==> src/rtl/timer_ctrl.sv <==
// Countdown timer control stage: button sync/edge detect, load/run/pause/done FSM, tick prescaler.
// Optional expiry alarm pulse enabled by defining TIMER_CTRL_ALARM_EN.
module timer_ctrl #(
    parameter int TICK_DIV     = 10,
    parameter int ALARM_CYCLES = 8
) (
    input  logic       clock,
    input  logic       reset,
    input  logic       start,
    input  logic       stop,
    input  logic [3:0] preset_tens,
    input  logic [3:0] preset_ones,
    input  logic       tc,
    output logic [3:0] data_tens,
    output logic [3:0] data_ones,
    output logic       loadn,
    output logic       clrn,
    output logic       enable,
    output logic       running,
    output logic       done,
    output logic       alarm
);
    localparam int PW = $clog2(TICK_DIV);
    localparam logic [PW-1:0] PRESC_MAX = PW'(TICK_DIV - 1);

    typedef enum logic [2:0] {
        S_CLEAR, S_IDLE, S_LOAD, S_RUN, S_PAUSE, S_DONE
    } state_t;

    state_t        state;
    logic [PW-1:0] presc;
    logic          first_run;
    logic [2:0]    start_sync;
    logic [2:0]    stop_sync;
    logic          start_edge;
    logic          stop_edge;
    logic [3:0]    tens_clamped;
    logic [3:0]    ones_clamped;
    logic          preset_zero;
    logic          tc_hit;

    // Bits [1:0] synchronize the button, bit [2] is the previous synchronized level.
    always_ff @(posedge clock) begin
        if (reset) begin
            start_sync <= 3'b000;
            stop_sync  <= 3'b000;
        end else begin
            start_sync <= {start_sync[1:0], start};
            stop_sync  <= {stop_sync[1:0], stop};
        end
    end

    assign start_edge   = start_sync[1] & ~start_sync[2];
    assign stop_edge    = stop_sync[1] & ~stop_sync[2];
    assign tens_clamped = (preset_tens > 4'd9) ? 4'd9 : preset_tens;
    assign ones_clamped = (preset_ones > 4'd9) ? 4'd9 : preset_ones;
    assign preset_zero  = (tens_clamped == 4'd0) && (ones_clamped == 4'd0);

    // Terminal count is not trusted in the first RUN cycle, while the chain settles after load.
    assign tc_hit  = (state == S_RUN) && tc && !first_run;
    assign enable  = (state == S_RUN) && (presc == PRESC_MAX) && !tc_hit;
    assign clrn    = (state != S_CLEAR);
    assign loadn   = (state != S_LOAD);
    assign running = (state == S_RUN);
    assign done    = (state == S_DONE);

    always_ff @(posedge clock) begin
        if (reset) begin
            state     <= S_CLEAR;
            presc     <= '0;
            first_run <= 1'b0;
            data_tens <= 4'd0;
            data_ones <= 4'd0;
        end else begin
            case (state)
                S_CLEAR: state <= S_IDLE;
                S_IDLE: begin
                    if (start_edge && !stop_edge) begin
                        data_tens <= tens_clamped;
                        data_ones <= ones_clamped;
                        state     <= preset_zero ? S_DONE : S_LOAD;
                    end
                end
                S_LOAD: begin
                    presc     <= '0;
                    first_run <= 1'b1;
                    state     <= S_RUN;
                end
                S_RUN: begin
                    first_run <= 1'b0;
                    if (tc_hit) begin
                        state <= S_DONE;
                    end else begin
                        presc <= (presc == PRESC_MAX) ? '0 : presc + PW'(1);
                        if (stop_edge) state <= S_PAUSE;
                    end
                end
                S_PAUSE: begin
                    if (stop_edge)       state <= S_CLEAR;
                    else if (start_edge) state <= S_RUN;
                end
                S_DONE: begin
                    if (stop_edge) begin
                        state <= S_CLEAR;
                    end else if (start_edge) begin
                        data_tens <= tens_clamped;
                        data_ones <= ones_clamped;
                        state     <= preset_zero ? S_DONE : S_LOAD;
                    end
                end
                default: state <= S_CLEAR;
            endcase
        end
    end

`ifdef TIMER_CTRL_ALARM_EN
    localparam int AW = $clog2(ALARM_CYCLES + 1);
    logic [AW-1:0] alarm_cnt;

    // Counter saturates at ALARM_CYCLES so the alarm stays low for the rest of DONE.
    always_ff @(posedge clock) begin
        if (reset || (state != S_DONE)) begin
            alarm_cnt <= '0;
        end else if (alarm_cnt != AW'(ALARM_CYCLES)) begin
            alarm_cnt <= alarm_cnt + AW'(1);
        end
    end

    assign alarm = (state == S_DONE) && (alarm_cnt < AW'(ALARM_CYCLES));
`else
    localparam int unused_alarm_cycles = ALARM_CYCLES;
    assign alarm = 1'b0;
`endif

endmodule

==> config.mk <==
export PLATFORM = asap7
export DESIGN_NAME = timer_ctrl
export DESIGN_NICKNAME = d
export VERILOG_FILES = /design/src/rtl/timer_ctrl.sv
export SDC_FILE = /design/constraint.sdc
export NUM_CORES = 1
export LEC_CHECK = 0
export BUFFER_PORTS_ARGS = -buffer_cell BUFx2_ASAP7_75t_R
export CORE_ASPECT_RATIO = 1.4
export CORE_MARGIN = 1.2
export CORE_UTILIZATION = 25
export CORNER = TC
export CTS_CLUSTER_SIZE = 28
export DETAILED_ROUTE_END_ITERATION = 8
export GPL_TIMING_DRIVEN = 0
export PLACE_DENSITY_LB_ADDON = 0.1
export SYNTH_ARGS = -nofsm -noshare
export SYNTH_HDL_FRONTEND = slang
export SYNTH_SLANG_ARGS = --single-unit
==> constraint.sdc <==
# times in ps, capacitances in fF
create_clock -name clock -period 590 [get_ports clock]
set_input_delay 88.5 -clock clock [delete_from_list [all_inputs] [get_ports clock]]
set_output_delay 88.5 -clock clock [all_outputs]
set_load 2 [all_outputs]
==> results of run 1 <==
-- through the flow --
step	cells	hold WS (ps)	util	setup WS, ps
2_1_floorplan	134	48.86	-	339.9
3_3_place_gp	228	49.28	0.3179	318.0
3_5_place_dp	228	49.54	0.3179	318.1
4_1_cts	232	48.01	0.3223	260.3
5_1_grt	232	47.20	0.3223	249.1
6_report	232	48.22	0.3223	261.8
-- Yosys cell counts, types with 2 or more instances --
master / instances / area [um2]
DFFHQNx1: 22 / 6.415
INVx1: 21 / 0.9185
NAND2x1: 13 / 1.137
OA211x2: 13 / 1.516
NOR2x1: 8 / 0.6998
OR3x1: 8 / 0.6998
AND3x1: 6 / 0.5249
AO21x1: 6 / 0.5249
AND2x2: 5 / 0.4374
AOI21x1: 5 / 0.5832
BUFx2: 3 / 0.2187
OA21x2: 3 / 0.3062
AND4x1: 2 / 0.2041
AOI211x1: 2 / 0.3499
BUFx12f: 2 / 0.5249
BUFx6f: 2 / 0.2916
INVx2: 2 / 0.1166
OR2x2: 2 / 0.1750
OR4x1: 2 / 0.2041
-- cell families (layout without fill, tap and decap cells) --
logic type	after synthesis	after routing
buffers and inverters	31	59
AO/OA/AOI/OAI	30	30
AND/OR/NAND/NOR	49	49
XOR/XNOR	1	1
flip-flops	22	22
other	1	1
-- layout make-up --
cell class	instances	area, um2
plain buffers	7	1.035
clock buffers	3	0.2187
clock inverters	1	0.07290
fillers	325	44.26
inverters	24	1.137
multi-input cells	80	8.340
flip-flops and latches	22	6.415
well taps	70	2.041
tie cells	1	0.04374
repair buffers	24	1.750
-- sequential cells by signal (all words and copies together), names as in the netlist --
signal / count
presc: 4
start_sync: 3
data_ones: 4
data_tens: 4
stop_sync: 3
state: 3
first_run: 1
-- per-layer routing --
metal  up-vias  routed length [um]
M7           -                   0
M6           0                   0
M5           0                  14
M4          15                  23
M3          54                 155
M2         623                 136
M1         492                   -
-- worst paths after layout --
path | from | to | cells past startpoint
worst max-delay path | state[1] | enable | 6
worst min-delay path | stop_sync[0] | stop_sync[1] | 1
worst max register to register | state[2] | state[0] | 5
worst min register to register | stop_sync[0] | stop_sync[1] | 1
-- cells in the final DEF (no fill, tap or decap), types with 3 or more instances in the layout --
| master | Yosys | routed |
|---|---|---|
| AND2x2 | 5 | 5 |
| AND3x1 | 6 | 6 |
| AO21x1 | 6 | 6 |
| AOI21x1 | 5 | 5 |
| BUFx2 | 3 | 30 |
| DFFHQNx1 | 22 | 22 |
| INVx1 | 21 | 21 |
| NAND2x1 | 13 | 13 |
| NOR2x1 | 8 | 8 |
| OA211x2 | 13 | 13 |
| OA21x2 | 3 | 3 |
| OR3x1 | 8 | 8 |
-- power breakdown --
| part | switching, mW | internal [mW] | total (mW) | leakage, nW |
|---|---|---|---|---|
| logic | 0.0289 | 0.0285 | 0.0575 | 13.7 |
| registers | 0.00358 | 0.0513 | 0.0549 | 4.87 |
| clock network | 0.0147 | 0.00602 | 0.0207 | 0.281 |
| total | 0.0472 | 0.0859 | 0.133 | 18.9 |
-- worst max-delay path, cell delays in order (launching register included) --
cell	delay, ps
DFFHQNx1	67
BUFx12f	26
NOR2x1	12
NAND2x1	14
INVx1	20
AND3x1	28
BUFx2	22
==> results.tsv, run 1 <==
stage	metric	value	unit
timing	finalCritPeriodShare	0.5563	
timing	setup-tns-final	0	ps
yosys	synth-simple-area-share	0.2758	
timing	hold_violations	0	
clock_tree	ctsRootBufferMaster	BUFx2	
yosys	ys_async_sr_fraction	0	
route	drtPass1Iterations	2	
setup_path	crit_path_max_fanout	9	
cells_and_area	nets	176	
cells_and_area	diodes	0	
yosys	ys_warn_count	1	
clock_tree	clk_pin_slew_worst_paths	41	ps
yosys	synth-main-ff-cell	DFFHQNx1	
route	ant_nets	0	
placed_design	dpl.hpwl	256.4	um
route	wl_per_cell	1.418	um
floorplanning	floorplan.initialDensity	0.2598	
global_route	use_m3	0.07057	
yosys	ys_types	26	
global_route	grt_pass1_vias	1165	
setup_path	crit_arrival	240	ps
yosys	ys_seq_elements	22	
global_route	grt_first_pass_wirelength	550	um
placed_design	portBuffers	24	
worst_hold_path	hp-class	flip-flop to flip-flop	
yosys	synth-adder-area-share	0	
setup_path	r2r_slack	344	ps
floorplanning	dieWidth	9.363	um
clock_tree	clock_path_buffers	2	
yosys	syn_area	16.97	um2
floorplanning	dieHeight	12.15	um
cells_and_area	drive_gt1_frac	0.3889	
route	drt_iter0_drc	19	
setup_path	critical_path_class	flip-flop to primary output	
yosys	postSynthCellCount	134	
global_route	use_m2	0.08243	
yosys	synthXorXnorAreaFrac	0.01031	
global_route	grt_use_m4	0.01504	
yosys	ys_seq_area_frac	0.3780	
clock_tree	clock_latency	49	ps
run	drv_cap	0	
route	wirelength	329	um
clock_tree	cts_buffers	3	
clock_tree	htree_levels	1	
power_and_ir_drop	max-vdd-ir-drop	1.079	mV
setup_path	worst_setup_path_end_kind	primary output	
yosys	synth_compound_area_frac	0.2053	
clock_tree	post_cts_resize_count	0	
cells_and_area	area.growth.synth_to_final	24.06	%
route	drc	0	
floorplanning	die_area	113.7	um2
setup_path	cp-start-kind	flip-flop	
global_route	grt_busiest_layer	M2	
timing	finalMaxSlewViolations	0	
timing	worst_slew_pin_slew	68.68	ps
power_and_ir_drop	finalPower	0.1331	mW
clock_tree	cts_setup_buffers	0	
global_route	grt_start_max_net_pins	14	
placed_design	gp_congestion	0.5218	
yosys	synth_fp_nets	147	
timing	clock_skew	3.835	ps
timing	period_minus_slack	328.2	ps
yosys	synth_comb_area_leader	simple AND/OR/NAND/NOR gates	
clock_tree	cts_tree	done	
route	viasPerCell	5.103	
timing	finalSetupViolations	0	
floorplanning	core_area	65.32	um2
power_and_ir_drop	p_per_area	6321	nW/um2
floorplanning	ioPinCount	27	
placed_design	placed_area	20.76	um2
global_route	grt_overflow	0	
setup_path	critPathRequiredTime	501	ps
route	num_vias	1184	
clock_tree	clock_sinks	22	
power_and_ir_drop	p_leak	18.86	nW
cells_and_area	stdcell_area	21.05	um2
clock_tree	ctsHoldBuffers	0	
timing	max_freq	3047	MHz
yosys	avgSynthCellArea	0.1266	um2
timing	rsz0062_at_grt	no	
global_route	grt.total_usage	0.03730	
outcome	status	finished clean	
floorplanning	num_rows	35	
timing	max_slew_margin	0.7854	
Power figures use the tool's default switching activity.
==> inputs of run 2 (changes only) <==
ABC_AREA = 1   (was not set)
clock period = 327 ps   (was 590 ps; I/O delays follow)
==> run 2 against run 1 <==
Net effect: clock-buffer cell count unchanged; hold slack got worse by 37 ps; register-to-register slack worse by 260 ps; cell count increased by 6.9%; critical path type unchanged.
==> results.tsv, run 2 <==
stage	metric	value	unit
outcome	status	finished clean	
cells_and_area	diodes	0	
route	wirelength	314	um
route	drtPass1Iterations	2	
yosys	synth-main-ff-cell	DFFHQNx1	
power_and_ir_drop	p_per_area	10910	nW/um2
placed_design	dpl.hpwl	272.6	um
floorplanning	dieHeight	12.29	um
yosys	synth.most_common_cell	INVx1	
clock_tree	ctsHoldBuffers	0	
yosys	avgSynthCellArea	0.1181	um2
yosys	ys_seq_area_frac	0.3670	
cells_and_area	nets	190	
global_route	grt_pass1_vias	1231	
clock_tree	post_cts_resize_count	0	
floorplanning	num_rows	36	
floorplanning	floorplan.initialDensity	0.2562	
clock_tree	clock_latency	49	ps
yosys	ys_types	23	
global_route	grt.total_usage	0.03587	
clock_tree	clock_sinks	22	
clock_tree	clock_path_buffers	2	
route	drc	0	
timing	hold_violations	0	
yosys	postSynthCellCount	148	
setup_path	worst_setup_path_end_kind	primary output	
placed_design	gp_congestion	0.5593	
cells_and_area	area.growth.synth_to_final	23.69	%
timing	max_slew_margin	0.7735	
timing	period_minus_slack	302.0	ps
global_route	grt_overflow	0	
setup_path	startpoint	state[2]	
cells_and_area	fillers	350	
yosys	syn_area	17.48	um2
yosys	synth_top_area_cell	DFFHQNx1	
cells_and_area	multiInputGateArea	9.215	um2
clock_tree	cts_buffers	3	
yosys	synth_fp_nets	161	
timing	worst_slew_pin_slew	72.49	ps
setup_path	critPathRequiredTime	278	ps
setup_path	r2r_start	state[0]	
timing	rsz0062_at_grt	no	
cells_and_area	seq_area	6.415	um2
global_route	grt_first_pass_wirelength	527	um
cells_and_area	reg_top3	data_ones x4, data_tens x4, presc x4	
yosys	ys_async_sr_fraction	0	
cells_and_area	drive_gt1_frac	0.2841	
power_and_ir_drop	finalPower	0.2360	mW
setup_path	crit_arrival	253	ps
timing	max_freq	3311	MHz
yosys	synth_top_area_share	0.3670	
timing	finalCritPeriodShare	0.9237	
route	drt_iter0_drc	2	
setup_path	reg2reg_to	data_tens[1]	
yosys	ys_warn_count	1	
placed_design	portBuffers	24	
clock_tree	ctsRootBufferMaster	BUFx2	
power_and_ir_drop	p_leak	17.51	nW
setup_path	cp-start-kind	flip-flop	
route	viasPerCell	4.496	
global_route	grt_start_max_net_pins	14	
timing	clock_skew	5.220	ps
setup_path	crit_path_max_fanout	5	
cells_and_area	final_common_cell	BUFx2	
floorplanning	dieWidth	9.467	um
floorplanning	core_area	68.23	um2
setup_path	r2r_slack	84	ps
worst_hold_path	min-delay-start	start	
route	wl_per_cell	1.266	um
worst_hold_path	worstHoldEndpoint	start_sync[0]	
timing	finalSetupViolations	0	
route	num_vias	1115	
worst_hold_path	min_path_cells	2	
clock_tree	htree_levels	1	
timing	finalMaxSlewViolations	0	
clock_tree	clk_pin_slew_worst_paths	41	ps
timing	setup-tns-final	0	ps
run	drv_cap	0	
power_and_ir_drop	max-vdd-ir-drop	2.078	mV
clock_tree	cts_tree	done	
cells_and_area	final_cell_mix	BUFx2, INVx1, NOR2x1, DFFHQNx1, NAND2x1	
floorplanning	die_area	116.4	um2
worst_hold_path	hp-class	input pin to flip-flop	
yosys	ys_seq_elements	22	
floorplanning	ioPinCount	27	
clock_tree	cts_setup_buffers	0	
route	ant_nets	0	
setup_path	reg2regPathDepth	7	
yosys	synth_common_cells	INVx1, DFFHQNx1, NOR2x1	
yosys	synth_area_leaders	DFFHQNx1, NOR2x1, NAND2x1	
setup_path	critical_path_class	flip-flop to primary output	
run 2: changes by cell type after synthesis, moves of 2 or more:
| cell | change |
|---|---|
| OAI21x1 | +7 |
| AOI21x1 | +6 |
| NOR2x2 | +2 |
| OR2x2 | -2 |
| INVx1 | +5 |
| NAND2x1 | +8 |
| AND3x1 | -5 |
| INVx4 | +2 |
| BUFx12f | -2 |
| OR4x1 | -2 |
| NAND3x1 | +2 |
| OA211x2 | -12 |
| OR3x1 | -5 |
| NOR2x1 | +14 |
run 2: cell families (layout without fill, tap and decap cells):
group	Yosys count	after routing	synth area share
AOI/OAI and AO/OA	31	31	0.2043
other	1	1	0.002502
and+or+nand+nor	60	60	0.3228
DFF	22	22	0.3670
buffers and inverters	34	62	0.1034
run 2: worst max-delay path by stage:
| stage | cells past startpoint | to | slack [ps] |
|---|---|---|---|
| detailed placement | 6 | enable | 82 |
| CTS | 5 | enable | 19 |
| global route | 5 | enable | 10 |
| finish | 6 | enable | 25 |
| global placement | 6 | enable | 82 |
| floorplan | 7 | data_tens[1] | 102 |
run 2: layer usage:
metal / vias to the layer above / GRT usage / routed length (um)
M1: 506 / - / -
M2: 559 / 0.06183 / 115
M3: 39 / 0.07790 / 156
M4: 11 / 0.02091 / 30
M5: 0 / 0.01366 / 11
M6: 0 / 0 / 0
M7: - / 0 / 0
run 2: through the flow:
step | cells | instance area [um2] | hold WS, ps | util | setup slack (ps)
final | 248 | 21.62 | 11.10 | 0.3169 | 24.95
after global routing | 248 | 21.62 | 7.785 | 0.3169 | 9.819
after detailed placement | 244 | 21.33 | 49.72 | 0.3126 | 82.40
after floorplan | 148 | 17.48 | 48.86 | - | 101.7
after CTS | 248 | 21.62 | 10.36 | 0.3169 | 19.18
after global placement | 244 | 21.33 | 50.03 | 0.3126 | 81.55
run 2: layout make-up:
cell class                 count  share of cell area
buffer                         4             0.01686
timing repair buffer          24             0.08092
tap                           72             0.09710
sequential                    22              0.2967
tie                            1            0.002023
inverter                      30             0.06676
clock inverter                 1            0.003372
clock buffer                   3             0.01011
multi-input combinational     91              0.4262
run 2: where the power goes:
| part | switching [mW] | internal (mW) | total, mW |
|---|---|---|---|
| clock network | 0.0257 | 0.0108 | 0.0365 |
| logic | 0.0620 | 0.0362 | 0.0982 |
| registers | 0.00956 | 0.0917 | 0.101 |
| total | 0.0972 | 0.139 | 0.236 |
run 2: critical path: stages (launching register included):
cell and delay [ps]:
DFFHQNx1 79, INVx4 21, NOR2x2 17, NAND2x2 26, NOR2x1 18, AND2x2 22
BUFx2 21
